This design was run with modified .lib files in place of the original ASAP7 PDK's. Gate delays, capacitances and power were changed (see the excerpt below), so these are not the results of the original ASAP7. The PDK's .lef, .gds and wire RC files are unchanged.

--- config.mk ---
export PLATFORM = asap7
export DESIGN_NAME = fir_mode_sequencer
export DESIGN_NICKNAME = d
export VERILOG_FILES = /design/src/rtl/fir_mode_sequencer.sv
export SDC_FILE = /design/constraint.sdc
export NUM_CORES = 1
export LEC_CHECK = 0
export BC_NLDM_LIB_FILES = /design/modified/asap7sc7p5t_AO_RVT_FF_nldm_211120.lib /design/modified/asap7sc7p5t_INVBUF_RVT_FF_nldm_220122.lib /design/modified/asap7sc7p5t_OA_RVT_FF_nldm_211120.lib /design/modified/asap7sc7p5t_SIMPLE_RVT_FF_nldm_211120.lib /design/modified/asap7sc7p5t_SEQ_RVT_FF_nldm_220123.lib
export BUFFER_PORTS_ARGS = -buffer_cell BUFx2_ASAP7_75t_R
export CAP_MARGIN = 0
export CORE_UTILIZATION = 43
export CORNER = BC
export DETAILED_ROUTE_END_ITERATION = 16
export HOLD_SLACK_MARGIN = 10.0
export PLACE_DENSITY = 0.77
export REMOVE_ABC_BUFFERS = 1
export SLEW_MARGIN = 10
export SYNTH_ARGS = -nofsm -noshare
export SYNTH_HDL_FRONTEND = slang
export SYNTH_SLANG_ARGS = --single-unit
--- constraint.sdc ---
# times in ps, capacitances in fF
create_clock -name clk -period 130 [get_ports clk]
set_clock_uncertainty 15 [all_clocks]
set_input_delay 19.5 -clock clk [delete_from_list [all_inputs] [get_ports clk]]
set_output_delay 19.5 -clock clk [all_outputs]
set_load 2 [all_outputs]
--- src/rtl/fir_mode_sequencer.sv ---
// fir_mode_sequencer
// Sits in front of an external FIR filter whose delay line shifts every clock.
// It passes accepted samples to the filter, or zero bubbles when nothing is
// accepted. It sequences LP/HP mode changes: the delay line is first flushed
// with zeros so that no output ever mixes samples taken in two modes. It also
// tags every filter result with the mode the result was computed in.
module fir_mode_sequencer #(
    parameter int DW   = 16,
    parameter int YW   = 32,
    parameter int TAPS = 4,
    parameter int LAT  = 1
) (
    input  logic                 clk,
    input  logic                 reset_n,
    input  logic                 in_valid,
    input  logic signed [DW-1:0] in_data,
    output logic                 in_ready,
    input  logic                 mode_req_valid,
    input  logic                 mode_req,
    output logic                 mode_req_ready,
    output logic                 mode_ack,
    output logic                 fir_mode,
    output logic signed [DW-1:0] fir_x_in,
    input  logic signed [YW-1:0] fir_y_in,
    output logic                 out_valid,
    output logic signed [YW-1:0] out_data,
    output logic                 out_mode,
    output logic                 busy
);

    // Flush length covers every tap plus the filter pipeline, so the last
    // pre-switch result has left the filter before the mode input changes.
    localparam int             CW        = $clog2(TAPS + LAT + 1);
    localparam logic [CW-1:0]  FLUSH_LEN = CW'(TAPS + LAT);
    localparam logic [CW-1:0]  CNT_ONE   = CW'(1);
    localparam logic [CW-1:0]  CNT_ZERO  = CW'(0);

    typedef enum logic [1:0] {
        ST_RUN    = 2'b00,
        ST_FLUSH  = 2'b01,
        ST_SWITCH = 2'b10
    } state_t;

    state_t                state_r;
    state_t                state_nxt_s;
    logic                  fir_mode_r;
    logic                  pending_mode_r;
    logic [CW-1:0]         flush_cnt_r;
    logic [LAT-1:0]        trk_valid_r;
    logic [LAT-1:0]        trk_mode_r;
    logic                  out_valid_r;
    logic signed [YW-1:0]  out_data_r;
    logic                  out_mode_r;
    logic                  mode_ack_r;

    logic                  run_s;
    logic                  in_ready_s;
    logic                  req_ready_s;
    logic                  busy_s;
    logic                  sample_acc_s;
    logic                  req_acc_s;
    logic                  req_switch_s;
    logic                  req_same_s;
    logic signed [DW-1:0]  fir_x_s;

    // Handshake and filter-input decode; every handshake is forced low while
    // reset is asserted so nothing is accepted by a block held in reset.
    always_comb begin
        run_s        = 1'b0;
        in_ready_s   = 1'b0;
        req_ready_s  = 1'b0;
        busy_s       = 1'b0;
        sample_acc_s = 1'b0;
        req_acc_s    = 1'b0;
        req_switch_s = 1'b0;
        req_same_s   = 1'b0;
        fir_x_s      = {DW{1'b0}};
        if (state_r == ST_RUN) begin
            run_s = 1'b1;
        end else begin
            run_s = 1'b0;
        end
        in_ready_s   = reset_n & run_s;
        req_ready_s  = reset_n & run_s;
        busy_s       = reset_n & ~run_s;
        sample_acc_s = in_valid & in_ready_s;
        req_acc_s    = mode_req_valid & req_ready_s;
        req_switch_s = req_acc_s & (mode_req != fir_mode_r);
        req_same_s   = req_acc_s & (mode_req == fir_mode_r);
        if (sample_acc_s) begin
            fir_x_s = in_data;
        end else begin
            fir_x_s = {DW{1'b0}};
        end
    end

    // Next-state logic: RUN -> FLUSH on a real mode change, FLUSH counts the
    // delay line empty, SWITCH is a single cycle in which the mode flips.
    always_comb begin
        state_nxt_s = state_r;
        case (state_r)
            ST_RUN: begin
                if (req_switch_s) begin
                    state_nxt_s = ST_FLUSH;
                end else begin
                    state_nxt_s = ST_RUN;
                end
            end
            ST_FLUSH: begin
                if (flush_cnt_r <= CNT_ONE) begin
                    state_nxt_s = ST_SWITCH;
                end else begin
                    state_nxt_s = ST_FLUSH;
                end
            end
            ST_SWITCH: begin
                state_nxt_s = ST_RUN;
            end
            default: begin
                state_nxt_s = ST_RUN;
            end
        endcase
    end

    // State register.
    always_ff @(posedge clk or negedge reset_n) begin
        if (!reset_n) begin
            state_r <= ST_RUN;
        end else begin
            state_r <= state_nxt_s;
        end
    end

    // Flush down-counter: loaded when the flush is decided and counted down
    // to one during FLUSH; it never wraps below zero.
    always_ff @(posedge clk or negedge reset_n) begin
        if (!reset_n) begin
            flush_cnt_r <= CNT_ZERO;
        end else if (req_switch_s) begin
            flush_cnt_r <= FLUSH_LEN;
        end else if ((state_r == ST_FLUSH) && (flush_cnt_r != CNT_ZERO)) begin
            flush_cnt_r <= flush_cnt_r - CNT_ONE;
        end else begin
            flush_cnt_r <= flush_cnt_r;
        end
    end

    // Pending mode is captured on the accepting cycle, so the requester may
    // change mode_req afterwards without affecting the switch in progress.
    always_ff @(posedge clk or negedge reset_n) begin
        if (!reset_n) begin
            pending_mode_r <= 1'b0;
        end else if (req_switch_s) begin
            pending_mode_r <= mode_req;
        end else begin
            pending_mode_r <= pending_mode_r;
        end
    end

    // Filter mode only changes at the end of SWITCH, when the delay line is
    // known to hold nothing but zeros.
    always_ff @(posedge clk or negedge reset_n) begin
        if (!reset_n) begin
            fir_mode_r <= 1'b0;
        end else if (state_r == ST_SWITCH) begin
            fir_mode_r <= pending_mode_r;
        end else begin
            fir_mode_r <= fir_mode_r;
        end
    end

    // Acknowledge pulse: after SWITCH, or directly after a request for the
    // mode that is already active.
    always_ff @(posedge clk or negedge reset_n) begin
        if (!reset_n) begin
            mode_ack_r <= 1'b0;
        end else begin
            mode_ack_r <= (state_r == ST_SWITCH) | req_same_s;
        end
    end

    // Result tracker: follows each filter input through the filter latency,
    // recording whether it was a real sample and which mode it met.
    always_ff @(posedge clk or negedge reset_n) begin
        if (!reset_n) begin
            trk_valid_r <= {LAT{1'b0}};
            trk_mode_r  <= {LAT{1'b0}};
        end else begin
            for (int i = LAT - 1; i > 0; i--) begin
                trk_valid_r[i] <= trk_valid_r[i-1];
                trk_mode_r[i]  <= trk_mode_r[i-1];
            end
            trk_valid_r[0] <= sample_acc_s;
            trk_mode_r[0]  <= fir_mode_r;
        end
    end

    // Output stage: captures the filter result belonging to a real sample;
    // bubbles leave out_data untouched.
    always_ff @(posedge clk or negedge reset_n) begin
        if (!reset_n) begin
            out_valid_r <= 1'b0;
            out_data_r  <= {YW{1'b0}};
            out_mode_r  <= 1'b0;
        end else if (trk_valid_r[LAT-1]) begin
            out_valid_r <= 1'b1;
            out_data_r  <= fir_y_in;
            out_mode_r  <= trk_mode_r[LAT-1];
        end else begin
            out_valid_r <= 1'b0;
            out_data_r  <= out_data_r;
            out_mode_r  <= out_mode_r;
        end
    end

    assign in_ready       = in_ready_s;
    assign mode_req_ready = req_ready_s;
    assign busy           = busy_s;
    assign fir_x_in       = fir_x_s;
    assign fir_mode       = fir_mode_r;
    assign mode_ack       = mode_ack_r;
    assign out_valid      = out_valid_r;
    assign out_data       = out_data_r;
    assign out_mode       = out_mode_r;

endmodule

--- asap7_excerpts/config.mk ---
# Some lines of asap7/config.mk
# The design's config.mk overrides what is set with ?=.
export DONT_USE_CELLS          = *x1p*_ASAP7* *xp*_ASAP7*
export DONT_USE_CELLS          += SDF* ICG*
export IO_PLACER_H             ?= M4
export IO_PLACER_V             ?= M5
export MIN_ROUTING_LAYER       ?= M2
export MIN_CLK_ROUTING_LAYER   ?= M4
export MAX_ROUTING_LAYER       ?= M7
--- asap7_excerpts/tech.lef ---
# Some lines of asap7/lef/asap7_tech_1x_201209.lef
LAYER M2
  TYPE ROUTING ;
  DIRECTION HORIZONTAL ;
  WIDTH 0.018 ;
  PITCH 0.045 0.036 ;
END M2
LAYER M3
  TYPE ROUTING ;
  DIRECTION VERTICAL ;
  PITCH 0.036 ;
  WIDTH 0.018 ;
END M3
LAYER M4
  TYPE ROUTING ;
  DIRECTION HORIZONTAL ;
  PITCH 0.048 ;
  WIDTH 0.024 ;
END M4
LAYER M5
  TYPE ROUTING ;
  DIRECTION VERTICAL ;
  PITCH 0.048 ;
  WIDTH 0.024 ;
END M5
LAYER M6
  TYPE ROUTING ;
  DIRECTION HORIZONTAL ;
  PITCH 0.064 ;
  WIDTH 0.032 ;
END M6
LAYER M7
  TYPE ROUTING ;
  DIRECTION VERTICAL ;
  PITCH 0.064 ;
  WIDTH 0.032 ;
  TYPE ROUTING ;
  DIRECTION VERTICAL ;
END M7
# Some lines of asap7/lef/asap7sc7p5t_28_R_1x_220121a.lef
SITE asap7sc7p5t
  CLASS CORE ;
  SIZE 0.054 BY 0.270 ;
END asap7sc7p5t
--- asap7_excerpts/setRC.tcl ---
# Some lines of asap7/setRC.tcl
# Resistance in kohm and capacitance in fF, per um of wire. Final timing uses extracted values instead.
set_layer_rc -layer M2 -resistance 4.62311E-02 -capacitance 1.84542E-01
set_layer_rc -layer M3 -resistance 3.63251E-02 -capacitance 1.53955E-01
set_layer_rc -layer M4 -resistance 2.03083E-02 -capacitance 1.89434E-01
set_layer_rc -layer M5 -resistance 1.93005E-02 -capacitance 1.71593E-01
set_layer_rc -layer M6 -resistance 1.18619E-02 -capacitance 1.76146E-01
set_layer_rc -layer M7 -resistance 1.25311E-02 -capacitance 1.47030E-01
set_wire_rc -signal -resistance 3.23151E-02 -capacitance 1.73323E-01
set_wire_rc -clock -resistance 5.13971E-02 -capacitance 1.44549E-01
--- asap7_excerpts/modified/cells.lib ---
/* modified .lib: these are not the original PDK's values */
/* An excerpt, not the whole library; the values are the modified ones that the flow read. It holds,
   for a selection of cell families, the type with the most total area after synthesis. It also
   covers part of the worst setup path after synthesis. Delay tables are given for some arcs of that
   path, cut to the rows and columns near its slews and loads. Further tables are examples, with
   their first few index points only. All files have the units and conditions of the first. Other
   cells, attributes and tables are omitted. */
/* /design/modified/asap7sc7p5t_AO_RVT_FF_nldm_211120.lib (modified) */
library (asap7sc7p5t_AO_RVT_FF_nldm_211120) {
  delay_model : table_lookup;
  capacitive_load_unit (1,ff);
  leakage_power_unit : "1pW";
  time_unit : "1ps";
  voltage_unit : "1V";
  input_threshold_pct_fall : 50;
  input_threshold_pct_rise : 50;
  nom_voltage : 0.77;
  output_threshold_pct_fall : 50;
  output_threshold_pct_rise : 50;
  slew_lower_threshold_pct_fall : 10;
  slew_lower_threshold_pct_rise : 10;
  slew_upper_threshold_pct_fall : 90;
  slew_upper_threshold_pct_rise : 90;
  lu_table_template (delay_template_7x7_x1) {
    variable_1 : input_net_transition;
    variable_2 : total_output_net_capacitance;
  }
  power_lut_template (power_template_7x7_x1) {
    variable_1 : input_transition_time;
    variable_2 : total_output_net_capacitance;
  }
  cell (AO21x1_ASAP7_75t_R) {
    area : 0.08748;
    leakage_power () {
      value : 134.505;
    }
    pin (Y) {
      direction : output;
      function : "(A1 * A2) + (B)";
      timing () {
        related_pin : "A1";
        timing_sense : positive_unate;
        timing_type : combinational;
        cell_rise (delay_template_7x7_x1) {
          index_1 ("5, 10");
          index_2 ("0.72, 1.44, 2.88");
          values ( \
            "11.198, 13.2638, 16.9639", \
            "11.9953, 14.0645, 17.7597" \
          );
        }
      }
      internal_power () {
        related_pin : "B";
        when : "(!A1 * !A2)";
        rise_power (power_template_7x7_x1) {
          index_1 ("5, 10");
          index_2 ("0.72, 1.44");
          values ( \
            "0.139511, 0.146074", \
            "0.132812, 0.138212" \
          );
        }
      }
    }
    pin (A1) {
      direction : input;
      capacitance : 0.837011;
    }
    pin (A2) {
      direction : input;
      capacitance : 0.856134;
    }
    pin (B) {
      direction : input;
      capacitance : 0.856525;
    }
  }
}
/* /design/modified/asap7sc7p5t_INVBUF_RVT_FF_nldm_220122.lib (modified) */
library (asap7sc7p5t_INVBUF_RVT_FF_nldm_211120) {
  lu_table_template (delay_template_7x7_x1) {
    variable_1 : input_net_transition;
    variable_2 : total_output_net_capacitance;
  }
  cell (BUFx12f_ASAP7_75t_R) {
    area : 0.26244;
    pin (Y) {
      direction : output;
      function : "A";
      timing () {
        related_pin : "A";
        timing_sense : positive_unate;
        timing_type : combinational;
        cell_rise (delay_template_7x7_x1) {
          index_1 ("10, 20, 40");
          index_2 ("5.76, 11.52");
          values ( \
            "9.56887, 10.9047", \
            "11.3604, 12.7116", \
            "13.8156, 15.1893" \
          );
        }
      }
    }
    pin (A) {
      direction : input;
      capacitance : 3.20015;
    }
  }
  cell (BUFx2_ASAP7_75t_R) {
    area : 0.0729;
    leakage_power () {
      value : 198.311;
    }
    pin (Y) {
      direction : output;
      function : "A";
    }
    pin (A) {
      direction : input;
      capacitance : 0.709762;
    }
  }
  cell (BUFx6f_ASAP7_75t_R) {
    area : 0.1458;
    pin (Y) {
      direction : output;
      function : "A";
      timing () {
        related_pin : "A";
        timing_sense : positive_unate;
        timing_type : combinational;
        cell_rise (delay_template_7x7_x1) {
          index_1 ("5, 10, 20");
          index_2 ("5.76, 11.52");
          values ( \
            "9.27238, 11.3874", \
            "10.4006, 12.4973", \
            "12.2401, 14.3458" \
          );
        }
      }
    }
    pin (A) {
      direction : input;
      capacitance : 1.63979;
    }
  }
  cell (INVx1_ASAP7_75t_R) {
    area : 0.04374;
    leakage_power () {
      value : 66.2109;
    }
    pin (Y) {
      direction : output;
      function : "!A";
      timing () {
        related_pin : "A";
        timing_sense : negative_unate;
        timing_type : combinational;
        cell_rise (delay_template_7x7_x1) {
          index_1 ("5, 10, 20");
          index_2 ("0.72, 1.44, 2.88");
          values ( \
            "3.50068, 4.83177, 7.43825", \
            "4.49689, 5.96524, 8.55998", \
            "5.90671, 7.85713, 10.9305" \
          );
        }
      }
    }
    pin (A) {
      direction : input;
      capacitance : 0.840971;
    }
  }
}
/* /design/modified/asap7sc7p5t_OA_RVT_FF_nldm_211120.lib (modified) */
library (asap7sc7p5t_OA_RVT_FF_nldm_211120) {
  lu_table_template (delay_template_7x7_x1) {
    variable_1 : input_net_transition;
    variable_2 : total_output_net_capacitance;
  }
  cell (OA21x2_ASAP7_75t_R) {
    area : 0.10206;
    leakage_power () {
      value : 184.693;
    }
    pin (Y) {
      direction : output;
      function : "(A1 * B) + (A2 * B)";
      timing () {
        related_pin : "A1";
        timing_sense : positive_unate;
        timing_type : combinational;
        cell_rise (delay_template_7x7_x1) {
          index_1 ("5, 10");
          index_2 ("1.44, 2.88, 5.76");
          values ( \
            "10.2571, 11.9166, 14.7594", \
            "11.2155, 12.8755, 15.716" \
          );
        }
      }
    }
    pin (A1) {
      direction : input;
      capacitance : 0.760579;
    }
    pin (A2) {
      direction : input;
      capacitance : 0.797643;
    }
    pin (B) {
      direction : input;
      capacitance : 0.782675;
    }
  }
}
/* /design/modified/asap7sc7p5t_SIMPLE_RVT_FF_nldm_211120.lib (modified) */
library (asap7sc7p5t_SIMPLE_RVT_FF_nldm_250407) {
  lu_table_template (delay_template_7x7) {
    variable_1 : input_net_transition;
    variable_2 : total_output_net_capacitance;
  }
  power_lut_template (power_template_7x7) {
    variable_1 : input_transition_time;
    variable_2 : total_output_net_capacitance;
  }
  cell (AND2x2_ASAP7_75t_R) {
    area : 0.08748;
    cell_leakage_power : 123.376;
    leakage_power () {
      value : 123.376;
    }
    pin (Y) {
      direction : output;
      function : "(A * B)";
      internal_power () {
        related_pin : "B";
        rise_power (power_template_7x7) {
          index_1 ("5, 10, 20");
          index_2 ("1.44, 2.88, 5.76");
          values ( \
            "0.739167, 0.76385, 0.787608", \
            "0.72799, 0.749565, 0.775727", \
            "0.713924, 0.727269, 0.755292" \
          );
        }
      }
    }
    pin (A) {
      direction : input;
      capacitance : 0.74084;
    }
    pin (B) {
      direction : input;
      capacitance : 0.755884;
    }
  }
  cell (AND3x1_ASAP7_75t_R) {
    area : 0.08748;
    pin (Y) {
      direction : output;
      function : "(A * B * C)";
      timing () {
        related_pin : "A";
        timing_sense : positive_unate;
        timing_type : combinational;
        cell_rise (delay_template_7x7) {
          index_1 ("40, 80");
          index_2 ("1.44, 2.88");
          values ( \
            "16.8291, 19.8009", \
            "19.9892, 22.9296" \
          );
        }
      }
    }
    pin (A) {
      direction : input;
      capacitance : 0.855852;
    }
    pin (B) {
      direction : input;
      capacitance : 0.802306;
    }
    pin (C) {
      direction : input;
      capacitance : 0.845496;
    }
  }
  cell (AND3x2_ASAP7_75t_R) {
    area : 0.10206;
    pin (Y) {
      direction : output;
      function : "(A * B * C)";
      timing () {
        related_pin : "C";
        timing_sense : positive_unate;
        timing_type : combinational;
        cell_rise (delay_template_7x7) {
          index_1 ("5, 10, 20");
          index_2 ("1.44, 2.88");
          values ( \
            "13.5587, 15.4642", \
            "14.0117, 15.9145", \
            "14.8422, 16.746" \
          );
        }
      }
    }
    pin (A) {
      direction : input;
      capacitance : 0.856905;
    }
    pin (B) {
      direction : input;
      capacitance : 0.802159;
    }
    pin (C) {
      direction : input;
      capacitance : 0.845629;
    }
  }
  cell (NAND2x1_ASAP7_75t_R) {
    area : 0.08748;
    cell_leakage_power : 141.664;
    leakage_power () {
      value : 141.664;
    }
    pin (Y) {
      direction : output;
      function : "(!A) + (!B)";
      timing () {
        related_pin : "A";
        timing_sense : negative_unate;
        timing_type : combinational;
        cell_rise (delay_template_7x7) {
          index_1 ("5, 10");
          index_2 ("0.72, 1.44, 2.88");
          values ( \
            "5.89375, 7.41547, 10.3735", \
            "7.13942, 8.67023, 11.6484" \
          );
        }
      }
    }
    pin (A) {
      direction : input;
      capacitance : 1.4782;
    }
    pin (B) {
      direction : input;
      capacitance : 1.48035;
    }
  }
  cell (OR3x4_ASAP7_75t_R) {
    area : 0.13122;
    cell_leakage_power : 321.285;
    leakage_power () {
      value : 321.285;
    }
    pin (Y) {
      direction : output;
      function : "(A) + (B) + (C)";
      timing () {
        related_pin : "A";
        timing_sense : positive_unate;
        timing_type : combinational;
        cell_rise (delay_template_7x7) {
          index_1 ("5, 10");
          index_2 ("2.88, 5.76");
          values ( \
            "10.3962, 12.1132", \
            "11.4947, 13.2102" \
          );
        }
      }
    }
    pin (A) {
      direction : input;
      capacitance : 0.778792;
    }
    pin (B) {
      direction : input;
      capacitance : 0.729839;
    }
    pin (C) {
      direction : input;
      capacitance : 0.764306;
    }
  }
  cell (TIEHIx1_ASAP7_75t_R) {
    area : 0.04374;
    cell_leakage_power : 1.36646;
    leakage_power () {
      value : 1.36646;
    }
    pin (H) {
      direction : output;
      function : "1";
    }
  }
  cell (XNOR2x2_ASAP7_75t_R) {
    area : 0.16038;
    cell_leakage_power : 192.956;
    leakage_power () {
      value : 192.956;
    }
    pin (Y) {
      direction : output;
      function : "(A * B) + (!A * !B)";
      timing () {
        related_pin : "A";
        timing_sense : non_unate;
        timing_type : combinational;
        cell_rise (delay_template_7x7) {
          index_1 ("5, 10, 20");
          index_2 ("1.44, 2.88, 5.76");
          values ( \
            "13.4779, 14.9518, 17.5978", \
            "14.229, 15.7063, 18.3496", \
            "15.5434, 17.0188, 19.669" \
          );
        }
      }
    }
    pin (A) {
      direction : input;
      capacitance : 1.47185;
    }
    pin (B) {
      direction : input;
      capacitance : 1.3795;
    }
  }
}
/* /design/modified/asap7sc7p5t_SEQ_RVT_FF_nldm_220123.lib (modified) */
library (asap7sc7p5t_SEQ_RVT_FF_nldm_220123) {
  lu_table_template (delay_template_7x7) {
    variable_1 : input_net_transition;
    variable_2 : total_output_net_capacitance;
  }
  power_lut_template (passive_power_template_7x1) {
    variable_1 : input_transition_time;
  }
  cell (DFFASRHQNx1_ASAP7_75t_R) {
    area : 0.37908;
    leakage_power () {
      value : 221.178;
    }
    pin (QN) {
      direction : output;
      function : "IQN";
      timing () {
        related_pin : "CLK";
        timing_sense : non_unate;
        timing_type : rising_edge;
        cell_rise (delay_template_7x7) {
          index_1 ("5, 10");
          index_2 ("2.88, 5.76, 11.52, 23.04");
          values ( \
            "49.0837, 59.3424, 76.7932, 109.424", \
            "50.7034, 60.96, 78.45, 111.011" \
          );
        }
      }
    }
    pin (CLK) {
      direction : input;
      capacitance : 0.588688;
      internal_power () {
        when : "(!D * !RESETN * !SETN * !QN)";
        rise_power (passive_power_template_7x1) {
          index_1 ("5, 10");
          values ( \
            "0.4014, 0.395592" \
          );
        }
      }
    }
    pin (D) {
      direction : input;
      capacitance : 0.729412;
    }
    pin (RESETN) {
      direction : input;
      capacitance : 0.939404;
    }
    pin (SETN) {
      direction : input;
      capacitance : 1.36242;
    }
    ff (IQN,IQNN) {
      clear : "!SETN";
      clocked_on : "CLK";
      next_state : "!D";
      preset : "!RESETN";
    }
  }
}
The following results are with the modified .lib, not the original.
# After elaboration in Yosys (flattened, before gate mapping)
# Cells that the tools add are included.
[word_totals] reg_bits=44 inputBits=53 out_inout_bits=55 word_cells=36
[op_classes] n_addsub=1 order_cmp=1 n_eq_ne=4 muxes=8 bitwise_logic=8 n_reduce_logical=4
[ops] op="2-to-1 mux 16 bit" n=1
[ops] op="bitwise AND 1 bit" n=6
[ops] op="2-to-1 mux 3 bit" n=2
[ops] op="one-hot mux 2 bit (2 select lines)" n=1
[ops] op="less-or-equal comparator 3 x 1 -> 1 bit (second input constant)" n=1
[ops] op="2-to-1 mux 1 bit" n=3
[ops] op="nonzero test 3 bit" n=1
[ops] op="subtractor 3 x 1 -> 3 bit (second input constant)" n=1
[ops] op="equality test 2 x 1 -> 1 bit (second input constant)" n=1
[ops] op="equality test 2 bit (second input constant)" n=1
[ops] op="zero test 2 bit" n=1
[ops] op="2-to-1 mux 2 bit" n=1
[ops] op="nonzero test 2 bit" n=1
[ops] op="equality test 1 bit" n=1
[ops] op="logical AND 1 bit" n=1
[ops] op="inequality test 1 bit" n=1
[ops] op="inverter 1 bit" n=1
[ops] op="OR 1 bit" n=1

# Logic depth before layout (Yosys ltp)
[logic_depth] word_depth=7 ltp_mapped=5 ltp_nobuf=3

# Worst setup path after synthesis
# No wires, ideal clock.
[synth_path] path_type="reg2out" start="register state_r[0]" end="output fir_x_in[10]" t_arrival_ps=114.0 required_ps=95.5 slack_ps=-18.5 path_stages_with_launch=5 n_path_buf=2 path_cell_list="DFFASRHQNx1 -> AND3x1 -> BUFx6f -> BUFx12f -> AND3x2"
[synth_via] elab_chain_cells=5
[synth_lines] element="start: declaration" line_no="44" text="state_t state_r;"
[synth_lines] element="start signal: assignment" line_no="130" text="state_r <= state_nxt_s;"
[synth_lines] element="zero test 2 bit" line_no="78" text="if (state_r == ST_RUN) begin"
[synth_lines] element="2-to-1 mux 1 bit" line_no="78"
[synth_lines] element="bitwise AND 1 bit" line_no="83" text="in_ready_s = reset_n & run_s;"
[synth_lines] element="named net in_ready" line_no="17" text="output logic in_ready,"
[synth_lines] element="bitwise AND 1 bit" line_no="86" text="sample_acc_s = in_valid & in_ready_s;"
[synth_lines] element="2-to-1 mux 16 bit" line_no="90" text="if (sample_acc_s) begin"
[synth_lines] element="end: declaration" line_no="23" text="output logic signed [DW-1:0] fir_x_in,"
# The timed path passes the listed nets, and every way through them passes these cells.

# Worst setup path after layout
[layout_path] start="register state_r[0]" end="output fir_x_in[13]"
[layout_via] elab_chain_cells=5
[layout_lines] element="zero test 2 bit" line_no="78"
[layout_lines] element="2-to-1 mux 1 bit" line_no="78"
[layout_lines] element="bitwise AND 1 bit" line_no="83"
[layout_lines] element="bitwise AND 1 bit" line_no="86"
[layout_lines] element="2-to-1 mux 16 bit" line_no="90"
# Every way passes these cells.

# The excerpt's cells in the synthesized netlist
[synth_cell_usage] lib_cell="DFFASRHQNx1" n=44 area_um2=16.680
[synth_cell_usage] lib_cell="AND2x2" n=35 area_um2=3.062
[synth_cell_usage] lib_cell="AO21x1" n=35 area_um2=3.062
[synth_cell_usage] lib_cell="INVx1" n=44 area_um2=1.925
[synth_cell_usage] lib_cell="AND3x2" n=8 area_um2=0.816
[synth_cell_usage] lib_cell="AND3x1" n=9 area_um2=0.787
[synth_cell_usage] lib_cell="BUFx2" n=8 area_um2=0.583
[synth_cell_usage] lib_cell="OA21x2" n=3 area_um2=0.306
[synth_cell_usage] lib_cell="BUFx6f" n=2 area_um2=0.292
[synth_cell_usage] lib_cell="BUFx12f" n=1 area_um2=0.262
[synth_cell_usage] lib_cell="NAND2x1" n=2 area_um2=0.175
[synth_cell_usage] lib_cell="XNOR2x2" n=1 area_um2=0.160
[synth_cell_usage] lib_cell="OR3x4" n=1 area_um2=0.131
[synth_cell_usage] lib_cell="TIEHIx1" n=1 area_um2=0.044
[synth_cell_usage] lib_cell="other types (10)" n=14 area_um2=1.604
[synth_cell_usage] lib_cell="all cells" n=208 area_um2=29.889

# Worst setup path after synthesis, arc by arc
# No wires, ideal clock.
[synth_launch] path_type="reg2out" launch_clk_at_ps=0.0
[synth_path_arcs] lib_cell="DFFASRHQNx1" arc="CLK -> QN" edges="rise -> rise" input_transition_ps=0.0 load_fF=6.13 cell_delay_ps=58.8
[synth_path_arcs] lib_cell="AND3x1" arc="A -> Y" edges="rise -> rise" input_transition_ps=48.7 load_fF=1.64 cell_delay_ps=17.9
[synth_path_arcs] lib_cell="BUFx6f" arc="A -> Y" edges="rise -> rise" input_transition_ps=9.9 load_fF=10.60 cell_delay_ps=12.1
[synth_path_arcs] lib_cell="BUFx12f" arc="A -> Y" edges="rise -> rise" input_transition_ps=10.1 load_fF=10.23 cell_delay_ps=10.6
[synth_path_arcs] lib_cell="AND3x2" arc="C -> Y" edges="rise -> rise" input_transition_ps=7.0 load_fF=2.00 cell_delay_ps=14.5
[synth_path_end] t_arrival_ps=114.0 required_ps=95.5 slack_ps=-18.5

The following results are with the modified .lib, not the original.
==> reports/qor.json <==
{
  "endpoint_kind": {"value": "primary output"},
  "cp_max_fo": {"value": 10},
  "drtAntennaViolNets": {"value": 0},
  "finalWorstSetupSlack": {"value": -39.0, "unit": "ps"},
  "number_of_global_route_vias_before_repair": {"value": 2938},
  "number_of_ports_placed_on_the_die_boundary": {"value": 108},
  "relSlewSlack": {"value": 74.2, "unit": "%"},
  "detail_route.first_pass.iterations": {"value": 4},
  "rr_worst_depth": {"value": 5},
  "clkSlewWorstSetupHoldPaths": {"value": 24, "unit": "ps"},
  "nNetsFinal": {"value": 590},
  "dr_total_vias": {"value": 3340},
  "synth_cell_types": {"value": 24},
  "worst_hold_path_type": {"value": "in -> async"},
  "grt_start_max_net_pins": {"value": 32},
  "totalWireLength": {"value": 1030, "unit": "um"},
  "drc": {"value": 0},
  "layout.filler_cells": {"value": 217},
  "numCtsBuffers": {"value": 5},
  "netlist_area": {"value": 29.9, "unit": "um2"},
  "violations": {"value": "setup timing"},
  "grt_first_pass_wirelength": {"value": 1380, "unit": "um"},
  "placement.setup.worst_slack": {"value": -6.48, "unit": "ps"},
  "synth_top_cells_by_area": {"value": "DFFASRHQNx1_ASAP7_75t_R 56%, AND2x2_ASAP7_75t_R 10%, AO21x1_ASAP7_75t_R 10%, INVx1_ASAP7_75t_R 6.4%, AND3x2_ASAP7_75t_R 2.7%"},
  "pwr_density_cell": {"value": 58300, "unit": "nW/um2"},
  "finalSetupViolations": {"value": 41},
  "synth_top_area_share": {"value": 55.8, "unit": "%"},
  "rsz0062_at_grt": {"value": "yes"},
  "clock_tree.root_cell": {"value": "BUFx2_ASAP7_75t_R"},
  "place_congestion": {"value": 0.577},
  "critical-path-max-stage-delay": {"value": 49, "unit": "ps"},
  "post-layout-total-power": {"value": 3.30, "unit": "mW"},
  "final-hold-violation-count": {"value": 0},
  "critical-path-slowest-cell": {"value": "DFFASRHQNx1_ASAP7_75t_R"},
  "r2r_start": {"value": "state_r[0]$_DFF_PN0_"},
  "synth_seq_cells": {"value": 44},
  "cellLeakagePower": {"value": 59.2, "unit": "nW"},
  "core": {"value": 66.9, "unit": "um2"},
  "drv_slew": {"value": 0},
  "grt-ovfl-total": {"value": 0},
  "drt_iter0_markers": {"value": 22},
  "clock-sinks": {"value": 44},
  "ys_flop_type": {"value": "DFFASRHQNx1_ASAP7_75t_R"},
  "slew_at_the_pin_closest_to_its_max_slew_limit": {"value": 82.7, "unit": "ps"},
  "ir_drop": {"value": 13600, "unit": "uV"},
  "setup.worst_path.start_class": {"value": "register"},
  "numPortBuffers": {"value": 107},
  "n_antenna_cell": {"value": 0},
  "num_rows": {"value": 30},
  "final.min_clock_period": {"value": 169, "unit": "ps"},
  "synth_area_per_cell": {"value": 0.144, "unit": "um2"},
  "fp.dieArea": {"value": 107, "unit": "um2"},
  "post-route-period-util": {"value": 130, "unit": "%"},
  "dieWidth": {"value": 10.3, "unit": "um"},
  "cts-root-to-sink-buffers": {"value": 2},
  "ys_warn_count": {"value": 1},
  "routed_wire_length_per_instance": {"value": 1.72, "unit": "um"},
  "critPathRequiredTime": {"value": 96, "unit": "ps"},
  "critical_path_arrival": {"value": 134, "unit": "ps"},
  "timing.critical_path.buf_inv": {"value": 2},
  "track_usage": {"value": 9.80, "unit": "%"},
  "dp_hpwl": {"value": 533, "unit": "um"},
  "critPathKind": {"value": "reg -> out"},
  "seq_area_frac_synth": {"value": 55.8, "unit": "%"},
  "max_clock_freq": {"value": 5920, "unit": "MHz"},
  "clk_latency": {"value": 30, "unit": "ps"},
  "critPathTopFamily": {"value": "flip-flops"},
  "tritoncts": {"value": "done"},
  "synthesis.instances": {"value": 208},
  "floorplan.initialDensity": {"value": 44.7, "unit": "%"},
  "path_common_cell": {"value": "AND3x2_ASAP7_75t_R"},
  "worstPathCellList": {"value": "AND3x2 -> BUFx6f -> AND3x2 -> BUFx3"},
  "synthToLayoutAreaGrowth": {"value": 89.1, "unit": "%"},
  "worstReg2RegEnd": {"value": "pending_mode_r$_DFFE_PN0P_"},
  "synthArstFlopShare": {"value": 100, "unit": "%"},
  "outcome": {"value": "finished with violations"},
  "max-cap-violations": {"value": 0},
  "r2r_slack": {"value": -17, "unit": "ps"},
  "vias_per_cell": {"value": 5.59},
  "die_height": {"value": 10.3, "unit": "um"},
  "drive_gt1_share": {"value": 66.4, "unit": "%"},
  "synth.largest_area_cell": {"value": "DFFASRHQNx1_ASAP7_75t_R"},
  "cts_max_level": {"value": 2}
}
registers in the layout, summed over array words and instances (netlist names):
signal and flops:
out_valid 1, pending_mode_r 1, flush_cnt_r 3, fir_mode 1
out_data 32, trk_valid_r 1, out_mode 1, mode_ack 1
state_r 2, trk_mode_r 1
worst max-delay path by stage:
stage | cells past startpoint | start | slack [ps] | end
floorplan | 3 | trk_valid_r$_DFF_PN0_ | -97 | out_mode$_DFFE_PN0P_
global placement | 4 | state_r[1]$_DFF_PN0_ | -5 | pending_mode_r$_DFFE_PN0P_
detailed placement | 4 | state_r[1]$_DFF_PN0_ | -6 | pending_mode_r$_DFFE_PN0P_
CTS | 4 | state_r[0]$_DFF_PN0_ | -38 | fir_x_in[11]
global route | 4 | state_r[0]$_DFF_PN0_ | -42 | fir_x_in[11]
finish | 4 | state_r[0]$_DFF_PN0_ | -39 | fir_x_in[13]
metal layers:
metal,vias up,wire length (um),GRT usage [%]
M1,1258,-,-
M2,1725,320,20.3
M3,311,529,20.5
M4,46,144,4.57
M5,0,36,2.41
M6,0,0,0
M7,-,0,0
tightest hold or removal path: stages:
cell and delay, ps:
BUFx2_ASAP7_75t_R 7, BUFx2_ASAP7_75t_R 8, BUFx2_ASAP7_75t_R 11, BUFx3_ASAP7_75t_R 9, BUFx2_ASAP7_75t_R 8, BUFx2_ASAP7_75t_R 20
Yosys cell counts, types with 2 or more instances:
cell and n:
AND3x2_ASAP7_75t_R 8, INVx1_ASAP7_75t_R 44, BUFx6f_ASAP7_75t_R 2, DFFASRHQNx1_ASAP7_75t_R 44
NAND2x1_ASAP7_75t_R 2, AND4x2_ASAP7_75t_R 3, AO32x1_ASAP7_75t_R 2, OA21x2_ASAP7_75t_R 3
BUFx2_ASAP7_75t_R 8, AOI21x1_ASAP7_75t_R 2, AND2x2_ASAP7_75t_R 35, AND3x1_ASAP7_75t_R 9
AO21x1_ASAP7_75t_R 35
metrics by stage:
stage | instance area [um2] | TNS [ps] | utilization, % | instances | hold WS [ps]
floorplan | 30.5 | -3525 | - | 239 | -13.4
global placement | 41.8 | -33.7 | 62.5 | 423 | 13.9
detailed placement | 41.8 | -40.1 | 62.5 | 423 | 14.1
CTS | 51.8 | -743 | 77.3 | 544 | -4.79
global route | 56.5 | -954 | 84.4 | 598 | 10.7
finish | 56.5 | -788 | 84.4 | 598 | 12.0
cell usage in the layout (no fill, tap or decap), types with 2 or more instances in the layout:
master	instances
BUFx3_ASAP7_75t_R	84
NAND2x1_ASAP7_75t_R	2
AND3x1_ASAP7_75t_R	8
INVx1_ASAP7_75t_R	41
TIEHIx1_ASAP7_75t_R	44
AO21x1_ASAP7_75t_R	35
INVx2_ASAP7_75t_R	2
AND2x2_ASAP7_75t_R	34
INVx3_ASAP7_75t_R	3
AND3x2_ASAP7_75t_R	9
BUFx6f_ASAP7_75t_R	9
AOI21x1_ASAP7_75t_R	2
OA21x2_ASAP7_75t_R	3
AND4x2_ASAP7_75t_R	3
DFFASRHQNx1_ASAP7_75t_R	44
AO32x1_ASAP7_75t_R	2
BUFx2_ASAP7_75t_R	202
logic make-up (layout without fill, tap and decap cells):
logic type             after synthesis  in the layout  share of synthesized area [%]
AO/OA/AOI/OAI                       44             44                           14.0
XOR/XNOR                             1              1                          0.537
AND/OR/NAND/NOR                     61             61                           18.8
flip-flops                          44             44                           55.8
buffers and inverters               57            344                           10.7
other                                1             44                          0.146
where the power goes:
part	leakage, nW	internal (mW)	switching, mW
Sequential	5.84	1.00	0.116
Combinational	52.2	1.03	0.862
Clock	1.21	0.101	0.187
Total	59.2	2.13	1.17
area by class of cell:
cell class	instances	area (um2)	share of cell area (%)
repair buffers	291	23.3	41.3
multi-input cells	106	10.0	17.8
well taps	60	1.75	3.10
tie cells	44	1.92	3.41
flip-flops and latches	44	16.7	29.5
inverters	45	2.06	3.64
clock buffers	7	0.671	1.19
clock inverters	1	0.0729	0.129
repair_timing:
item | in CTS | in global routing
hold buffers | 101 | 42
cloned | 1 | 0
setup buffers | 11 | 13
pin swaps | 6 | 5
setup endpoints to repair | 47 | 68
hold endpoints to repair | 83 | 21
gates resized for setup | 41 | 35
Note: power is estimated with default switching activity, not from simulation.
